**config.mk**
```make
export PLATFORM = asap7
export DESIGN_NAME = mp_reg_file_flat
export DESIGN_NICKNAME = d
export VERILOG_FILES = /design/src/rtl/mp_reg_file_pkg.sv /design/src/rtl/mp_reg_file_if.sv /design/src/rtl/mp_reg_file_scoreboard.sv /design/src/rtl/mp_reg_file.sv /design/src/flat_wrapper.sv
export SDC_FILE = /design/constraint.sdc
export NUM_CORES = 2
export LEC_CHECK = 0
export BUFFER_PORTS_ARGS = -buffer_cell BUFx4_ASAP7_75t_R
export CORE_MARGIN = 1
export CORE_UTILIZATION = 45
export CORNER = BC
export CTS_CLUSTER_DIAMETER = 50
export DETAILED_ROUTE_END_ITERATION = 10
export GPL_TIMING_DRIVEN = 0
export PLACE_DENSITY = 0.6
export SYNTH_ARGS = -nofsm -noshare
export SYNTH_HDL_FRONTEND = slang
export SYNTH_SLANG_ARGS = --single-unit
```
**constraint.sdc**
```tcl
# times in ps, capacitances in fF
create_clock -name clk -period 190 [get_ports clk]
set_input_delay 9.5 -clock clk [delete_from_list [all_inputs] [get_ports clk]]
set_output_delay 9.5 -clock clk [all_outputs]
set_load 5 [all_outputs]
```
**src/rtl/mp_reg_file_pkg.sv**
```systemverilog
// Shared types and defaults for the MIPS register file and its busy scoreboard.
package regfile_pkg;

    localparam int DATA_W_DEF = 32;
    localparam int DEPTH_DEF  = 32;

    typedef logic [4:0] reg_addr_t;

    localparam reg_addr_t ZERO_REG = '0;

endpackage

```
**src/rtl/mp_reg_file_if.sv**
```systemverilog
// Bus bundle between decode/writeback and the register file: reads, writes, reserve and busy status.
interface mp_reg_file_if #(
    parameter int DATA_W = 32,
    parameter int DEPTH  = 32,
    parameter int NUM_RD = 2,
    parameter int NUM_WR = 2,
    parameter int ADDR_W = $clog2(DEPTH)
);

    logic [NUM_RD*ADDR_W-1:0] rd_addr;
    logic [NUM_RD*DATA_W-1:0] rd_data;
    logic [NUM_RD-1:0]        rd_busy;
    logic [NUM_WR-1:0]        wr_en;
    logic [NUM_WR*ADDR_W-1:0] wr_addr;
    logic [NUM_WR*DATA_W-1:0] wr_data;
    logic                     rsv_en;
    logic [ADDR_W-1:0]        rsv_addr;
    logic                     any_busy;

    modport master (
        output rd_addr, wr_en, wr_addr, wr_data, rsv_en, rsv_addr,
        input  rd_data, rd_busy, any_busy
    );

    modport slave (
        input  rd_addr, wr_en, wr_addr, wr_data, rsv_en, rsv_addr,
        output rd_data, rd_busy, any_busy
    );

endinterface

```
**src/rtl/mp_reg_file_scoreboard.sv**
```systemverilog
// Per-register busy flags: set by reserve at issue, cleared by writeback; reserve wins a same-cycle clash.
// REGFILE_BYPASS_EN forwards a same-cycle writeback clear (or reserve) onto rd_busy.
module reg_scoreboard
    import regfile_pkg::*;
#(
    parameter int DEPTH  = DEPTH_DEF,
    parameter int NUM_RD = 2,
    parameter int NUM_WR = 2,
    parameter int ADDR_W = $clog2(DEPTH)
) (
    input  logic                     clk,
    input  logic                     rst,
    input  logic [NUM_RD*ADDR_W-1:0] rd_addr_i,
    input  logic [NUM_WR-1:0]        wr_en_i,
    input  logic [NUM_WR*ADDR_W-1:0] wr_addr_i,
    input  logic                     rsv_en_i,
    input  logic [ADDR_W-1:0]        rsv_addr_i,
    output logic [NUM_RD-1:0]        rd_busy_o,
    output logic                     any_busy_o
);

    localparam logic [ADDR_W-1:0] ZERO_ADDR = ADDR_W'(ZERO_REG);

    logic [DEPTH-1:0]  busy_q;
    logic [DEPTH-1:0]  busy_d;
    logic [ADDR_W-1:0] rdAddr;

    // Reserve is applied after the writeback clears so a newer producer keeps the register busy.
    always_comb begin
        busy_d = busy_q;
        for (int j = 0; j < NUM_WR; j++) begin
            if (wr_en_i[j] && wr_addr_i[j*ADDR_W +: ADDR_W] != ZERO_ADDR)
                busy_d[wr_addr_i[j*ADDR_W +: ADDR_W]] = 1'b0;
        end
        if (rsv_en_i && rsv_addr_i != ZERO_ADDR)
            busy_d[rsv_addr_i] = 1'b1;
    end

    always_ff @(posedge clk) begin
        if (rst)
            busy_q <= '0;
        else
            busy_q <= busy_d;
    end

    always_comb begin
        rd_busy_o = '0;
        rdAddr    = '0;
        for (int i = 0; i < NUM_RD; i++) begin
            rdAddr       = rd_addr_i[i*ADDR_W +: ADDR_W];
            rd_busy_o[i] = busy_q[rdAddr];
`ifdef REGFILE_BYPASS_EN
            for (int j = 0; j < NUM_WR; j++) begin
                if (wr_en_i[j] && rdAddr != ZERO_ADDR && wr_addr_i[j*ADDR_W +: ADDR_W] == rdAddr)
                    rd_busy_o[i] = rsv_en_i && (rsv_addr_i == rdAddr);
            end
`endif
        end
    end

    assign any_busy_o = |busy_q;

endmodule

```
**src/rtl/mp_reg_file.sv**
```systemverilog
// Multi-port MIPS register file (r0 hardwired to zero) with a busy scoreboard for hazard detection.
// Optional macro REGFILE_BYPASS_EN enables same-cycle write-to-read forwarding.
module mp_reg_file
    import regfile_pkg::*;
#(
    parameter int DATA_W = DATA_W_DEF,
    parameter int DEPTH  = DEPTH_DEF,
    parameter int NUM_RD = 2,
    parameter int NUM_WR = 2,
    parameter int ADDR_W = $clog2(DEPTH)
) (
    input logic          clk,
    input logic          rst,
    mp_reg_file_if.slave bus
);

    localparam logic [ADDR_W-1:0] ZERO_ADDR = ADDR_W'(ZERO_REG);

    logic [DATA_W-1:0]        regs_q [DEPTH];
    logic [DATA_W-1:0]        regs_d [DEPTH];
    logic [NUM_RD*DATA_W-1:0] rdData;
    logic [ADDR_W-1:0]        rdAddr;

    // Higher-indexed write ports are visited last, so they win on an address collision.
    always_comb begin
        regs_d = regs_q;
        for (int j = 0; j < NUM_WR; j++) begin
            if (bus.wr_en[j] && bus.wr_addr[j*ADDR_W +: ADDR_W] != ZERO_ADDR)
                regs_d[bus.wr_addr[j*ADDR_W +: ADDR_W]] = bus.wr_data[j*DATA_W +: DATA_W];
        end
    end

    always_ff @(posedge clk) begin
        if (rst) begin
            for (int k = 0; k < DEPTH; k++)
                regs_q[k] <= '0;
        end else begin
            regs_q <= regs_d;
        end
    end

    // r0 is never written, so reading it naturally yields zero.
    always_comb begin
        rdData = '0;
        rdAddr = '0;
        for (int i = 0; i < NUM_RD; i++) begin
            rdAddr                     = bus.rd_addr[i*ADDR_W +: ADDR_W];
            rdData[i*DATA_W +: DATA_W] = regs_q[rdAddr];
`ifdef REGFILE_BYPASS_EN
            for (int j = 0; j < NUM_WR; j++) begin
                if (bus.wr_en[j] && rdAddr != ZERO_ADDR && bus.wr_addr[j*ADDR_W +: ADDR_W] == rdAddr)
                    rdData[i*DATA_W +: DATA_W] = bus.wr_data[j*DATA_W +: DATA_W];
            end
`endif
        end
    end

    assign bus.rd_data = rdData;

    reg_scoreboard #(
        .DEPTH  (DEPTH),
        .NUM_RD (NUM_RD),
        .NUM_WR (NUM_WR),
        .ADDR_W (ADDR_W)
    ) u_scoreboard (
        .clk        (clk),
        .rst        (rst),
        .rd_addr_i  (bus.rd_addr),
        .wr_en_i    (bus.wr_en),
        .wr_addr_i  (bus.wr_addr),
        .rsv_en_i   (bus.rsv_en),
        .rsv_addr_i (bus.rsv_addr),
        .rd_busy_o  (bus.rd_busy),
        .any_busy_o (bus.any_busy)
    );

endmodule
```
**src/flat_wrapper.sv**
```systemverilog
// flat-port wrapper written by rule: the top's interface ports become plain ports
module mp_reg_file_flat import regfile_pkg::*;
#(
    parameter int DATA_W = DATA_W_DEF,
    parameter int DEPTH  = DEPTH_DEF,
    parameter int NUM_RD = 2,
    parameter int NUM_WR = 2,
    parameter int ADDR_W = $clog2(DEPTH)
)
  (clk, rst, bus_rd_addr, bus_wr_en, bus_wr_addr, bus_wr_data, bus_rsv_en, bus_rsv_addr, bus_rd_data, bus_rd_busy, bus_any_busy);
  mp_reg_file_if #(.DATA_W(DATA_W), .DEPTH(DEPTH), .NUM_RD(NUM_RD), .NUM_WR(NUM_WR), .ADDR_W(ADDR_W)) bus_i ();
  input logic clk;
  input logic rst;
  input wire logic [$bits(bus_i.rd_addr)-1:0] bus_rd_addr;
  input wire logic [$bits(bus_i.wr_en)-1:0] bus_wr_en;
  input wire logic [$bits(bus_i.wr_addr)-1:0] bus_wr_addr;
  input wire logic [$bits(bus_i.wr_data)-1:0] bus_wr_data;
  input wire logic [$bits(bus_i.rsv_en)-1:0] bus_rsv_en;
  input wire logic [$bits(bus_i.rsv_addr)-1:0] bus_rsv_addr;
  output wire logic [$bits(bus_i.rd_data)-1:0] bus_rd_data;
  output wire logic [$bits(bus_i.rd_busy)-1:0] bus_rd_busy;
  output wire logic [$bits(bus_i.any_busy)-1:0] bus_any_busy;
  assign bus_i.rd_addr = bus_rd_addr;
  assign bus_i.wr_en = bus_wr_en;
  assign bus_i.wr_addr = bus_wr_addr;
  assign bus_i.wr_data = bus_wr_data;
  assign bus_i.rsv_en = bus_rsv_en;
  assign bus_i.rsv_addr = bus_rsv_addr;
  assign bus_rd_data = bus_i.rd_data;
  assign bus_rd_busy = bus_i.rd_busy;
  assign bus_any_busy = bus_i.any_busy;
  mp_reg_file #(.DATA_W(DATA_W), .DEPTH(DEPTH), .NUM_RD(NUM_RD), .NUM_WR(NUM_WR), .ADDR_W(ADDR_W)) u_core (.clk(clk), .rst(rst), .bus(bus_i));
endmodule
```
# Yosys cells after proc, flatten, opt, wreduce, memory -nomap -nowiden
# Index checks and enable logic that the tools add are counted.
totals:
  word_cells: 95
  ff_bits: 1056
op_classes:
  reduce_logical: 12
  n_bitwise: 9
  mux: 27
  n_lt_le_gt_ge: 14
op_table:
  columns: ["cell", "count"]
  rows:
  - ["1024-bit bitwise mux", 2]
  - ["1024-bit two-way mux", 2]
  - ["32-bit binary-select mux with 5-bit select", 2]
  - ["32-bit demux with 5-bit select", 2]
  - ["32-bit two-way mux", 9]
  - ["32-bit bitwise AND", 2]
  - ["32-bit NOT", 2]
  - ["32-bit OR", 1]
  - ["32-bit OR reduction", 1]
  - ["5-bit by 6-bit less-than comparator with 1-bit output (second input constant)", 5]
  - ["6-bit >= comparator (second input constant)", 4]
  - ["5-bit NOT with 6-bit output", 4]
  - ["1-bit demux with 5-bit select", 3]
  - ["5-bit by 1-bit >= comparator with 1-bit output (second input constant)", 3]
  - ["5-bit nonzero test", 3]
  - ["6-bit by 1-bit less-than comparator with 1-bit output (second input constant)", 2]
  - ["1-bit binary-select mux with 5-bit select", 2]
  - ["1-bit logical AND", 8]
  - ["1-bit two-way mux", 5]

# Longest topological paths before layout
logic_depth:
  depth_word: 11
  mapped_depth: 9

# By module
# A second synthesis with hierarchy kept.
unflattened:
  hier_cells: 8799
  area_unflattened_um2: 1107.249
by_module_without_submodules:
  columns: ["module", "cells_per_inst", "seq_area_each_um2", "instances", "area_per_inst_um2"]
  rows:
  - ["mp_reg_file", 8481, 289.267, 1, 1070.682]
  - ["reg_scoreboard", 318, 9.040, 1, 36.567]

# Worst setup path before layout
# No wires, ideal clock.
synth_timing:
  path_kind: "input port to output port"
  from: "input port bus_rd_addr[5]"
  to: "output port bus_rd_data[37]"
  required_ps: 180.5
  path_buffers: 5
  t_arrival_ps: 176.6
  stages: 8
  path_slack_ps: 3.9
  cell_sequence: "BUFx3 -> BUFx4f -> BUFx3 -> BUFx2 -> BUFx2 -> OA211x2 -> OR4x1 -> AO31x2"
synth_between:
  elab_chain_cells: 4
synth_rtl:
  columns: ["item", "line", "text"]
  rows:
  - ["start, declared", "flat_wrapper.sv:14", "input wire logic [$bits(bus_i.rd_addr)-1:0] bus_rd_addr;"]
  - ["5-bit NOT with 6-bit output (not written as such)", "mp_reg_file.sv:48", "rdData[i*DATA_W +: DATA_W] = regs_q[rdAddr];"]
  - ["32-bit binary-select mux with 5-bit select", "mp_reg_file.sv:48", null]
  - ["32-bit two-way mux (not written as such) (2 in series)", "mp_reg_file.sv:48", null]
  - ["end, declared", "flat_wrapper.sv:20", "output wire logic [$bits(bus_i.rd_data)-1:0] bus_rd_data;"]
# No other way between the ends. The select of a mux whose other input is x is not followed.

# Final worst setup path
layout_timing:
  from: "input port bus_rd_addr[0]"
  to: "output port bus_rd_data[13]"
# The elaborated chain is that of the path after synthesis.

==> summary.md <==
| Metric | Value |
|---|---|
| Port buffer count | `115` |
| Rel. slew slack | `62.4%` |
| Post-synth top area share | `27.1%` |
| Syn_nets | `9001` |
| Worst slew pin tran | `120 ps` |
| CTS tree | `done` |
| Failing checks | `negative setup slack` |
| Row count | `182` |
| Share of cells above drive strength 1 | `43.3%` |
| CP arrival | `307 ps` |
| Mapped cell area | `1100 µm²` |
| F_max | `3160 MHz` |
| Hold WC Path Type | `input port to flip-flop` |
| CTS root buffer | `BUFx16f` |
| Mean post-synth cell area | `0.123 µm²` |
| FF-to-FF End | `u_core.regs_q[769]` |
| Period minus WS final | `316 ps` |
| CP cell instances | `BUFx2, BUFx6f, BUFx3, BUFx3, BUFx4f, AO21x1, AOI211x1, AOI221x1, AO31x2, BUFx6f` |
| H-tree lvl count | `2` |
| Die Span Y | `51.4 µm` |
| Main synth FF type | `DFFHQNx1` |
| WS Path Type | `input port to output port` |
| Worst Path Max Fanout | `10` |
| Synth Register Bits | `1023` |
| Post-synthesis sequential area ratio | `27.1%` |
| Total core area | `2430 µm²` |
| DRT Wirelength | `65300 µm` |
| # nets final | `9635` |
| Worst r2r src | `u_core.regs_q[769]` |
| Grt ovf | `0` |
| R2r worst-path depth | `6` |
| GPL Wtd Cong | `0.798` |
| Largest cells by area after synthesis | `DFFHQNx1 27%, OA211x2 19%, NAND2x1 9.0%, AO221x1 8.1%, BUFx2 7.1%` |
| Worst hold stages | `7` |
| Outcome | `complete, but fails checks` |
| Largest area contributor in the netlist | `DFFHQNx1` |
| Required @ worst endpoint | `181 ps` |
| Slowest CP cell | `AOI221x1` |
| # diodes | `0` |
| Final WS setup | `-126 ps` |
| Critical path launch point | `bus_rd_addr[0]` |
| Number of max-cap violations | `0` |
| Die X-Extent | `51.4 µm` |
| Pleak | `0.804 µW` |
| CP startpoint kind | `input port` |
| Worst-Skew Late Latency | `83 ps` |
| Synth cell types | `35` |
| Synth warn | `1` |
| Num ports | `161` |
| Post-synth ARST share | `0%` |
| Total number of vias | `118k` |
| Simple logic cell fraction of the synthesized area | `19.7%` |
| Filler Cells Inserted | `12.9k` |
| VDD IR-drop max | `11600 µV` |
| Finished Core Util | `49.4%` |
| Post-synthesis compound-gate area fraction | `42.0%` |
| Pwr dens | `18600 nW/µm²` |
| Sink of the worst hold path | `u_core.regs_q[726]` |
| First-pass GRT wire length | `81000 µm` |
| DR vias/cell | `11.7` |
| Clock-pin slew on the worst setup and hold paths | `14 ps` |
| Reg2reg setup slack | `41 ps` |
| Initial DRC Count | `4536` |
| Total GRT Usage | `27.9%` |
| Xor and xnor fraction of the mapped netlist area | `0%` |
| Die ar. | `2640 µm²` |
| Cts bufs inserted | `60` |
| Initial core utilization | `45.3%` |
| Endpoint class of the critical path | `output port` |
| Number of global-route vias before repair | `90.3k` |
| Final hold viol count | `0` |
| Final setup viols | `229` |
| DRC Markers | `0` |
| Post-Syn Instances | `8907` |
| Worst hold start | `bus_wr_data[54]` |
| Setup repair after global routing missed its margin | `yes` |
| Setup WS pre-CTS | `-147 ps` |
| Final Max Slew Viols | `0` |
| HPWL Detailed | `49700 µm` |
| Largest family of logic cells by synthesized area | `compound AO/OA/AOI/OAI gates` |
| Largest net degree at the start of global routing | `23` |
| Total power | `22300 µW` |
| Post-Route Skew | `0 ps` |
| Antenna viol nets, final | `0` |
| Crit-path max cell delay | `44 ps` |
| Post-route cell area | `1200 µm²` |
| Period utilization | `167%` |
| Synth-to-layout area growth | `9.06%` |
| TritonRoute pass-1 iters | `8` |
| Clock sinks | `1023` |
| Synthesized-area fraction occupied by adder cells | `0%` |
| Buffer depth of the longest clock path | `3` |
| Mean routed wirelength per cell | `6.50 µm` |
| Placed inst area | `1120 µm²` |
-- worst max path at each step --
stage                           end  cells after the start
floorplan           bus_rd_data[37]                      8
global placement    bus_rd_data[20]                      9
detailed placement  bus_rd_data[20]                      9
CTS                 bus_rd_data[13]                      6
global route        bus_rd_data[13]                      6
finish              bus_rd_data[13]                     10
-- placed cells by master, fill, tap and decap left out, drive strengths merged, types with 17 or more instances in the layout --
cell | Yosys | layout
AOI211 | 406 | 406
OR3 | 91 | 91
OA21 | 262 | 262
DFFHQN | 1023 | 1023
BUF | 1223 | 1885
NOR2 | 759 | 759
OA221 | 52 | 52
AOI21 | 41 | 41
AO221 | 607 | 607
AND2 | 49 | 49
AO31 | 66 | 66
NAND2 | 1134 | 1134
OAI21 | 28 | 28
INV | 629 | 649
AND4 | 25 | 25
OA211 | 1750 | 1750
OR4 | 133 | 133
AND5 | 17 | 17
AND3 | 226 | 226
AO21 | 352 | 352
-- final cells by class --
type / count / area (µm²) / area share, %
inverters: 629 / 27.6 / 2.31
flip-flops and latches: 1023 / 299 / 24.9
well taps: 456 / 13.3 / 1.11
repair buffers: 572 / 49.5 / 4.13
clock buffers: 90 / 32.5 / 2.71
multi-input cells: 6032 / 679 / 56.7
plain buffers: 1223 / 95.6 / 7.97
clock inverters: 22 / 2.49 / 0.208
-- cell families after synthesis --
kind of cell	Yosys count
AO/OA/AOI/OAI	3593
buffers and inverters	1852
flip-flops	1023
AND/OR/NAND/NOR	2439
-- stage by stage --
stage / instances / hold WS [ps] / setup TNS (ps)
after floorplan: 8907 / 20.0 / 0
after global placement: 9478 / 44.5 / -52675
after detailed placement: 9478 / 44.9 / -53653
after CTS: 10000 / 0.172 / -6846
after global routing: 10000 / 10.2 / -6421
final: 10000 / 11.0 / -7407
-- layer usage --
metal  GRT usage [%]  wire length [µm]  vias up
M1                 -                 -    34100
M7            0.0478                27        -
M3              49.5             26900    17200
M2              50.1             16400    62200
M4              22.0             14500     3920
M5              17.4              6960      515
M6             0.287               564       13
-- repair_timing --
action | 4_1_cts | 5_1_grt
pin swaps | 249 | 97
endpoints found under the hold margin | 777 | 0
gates cloned | 0 | 0
setup buffers | 69 | 32
hold buffers | 356 | 0
resized for setup | 162 | 56
setup endpoints to repair | 67 | 99
-- Yosys cell counts, drive strengths merged, types with 49 or more instances --
library cell  count
AND2             49
AOI211          406
OA211          1750
INV             629
AO221           607
OA221            52
NAND2          1134
BUF            1223
OR3              91
DFFHQN         1023
AND3            226
OR4             133
OA21            262
NOR2            759
AO31             66
AO21            352
-- flip-flops by register name, indices dropped and copies added, names as in the netlist --
name,count
u_core.regs_q,992
u_core.u_scoreboard.busy_q,31
-- critical path: cells and delay by family --
family | cells | cell delay (ps)
AOI/OAI and AO/OA | 4 | 128
buffers and inverters | 6 | 138
-- report_power, final --
group,switching [µW],internal [µW]
combinational,3270,1770
sequential,164,8350
clock,3550,5220
No activity file was read; power rests on OpenSTA's default activity.
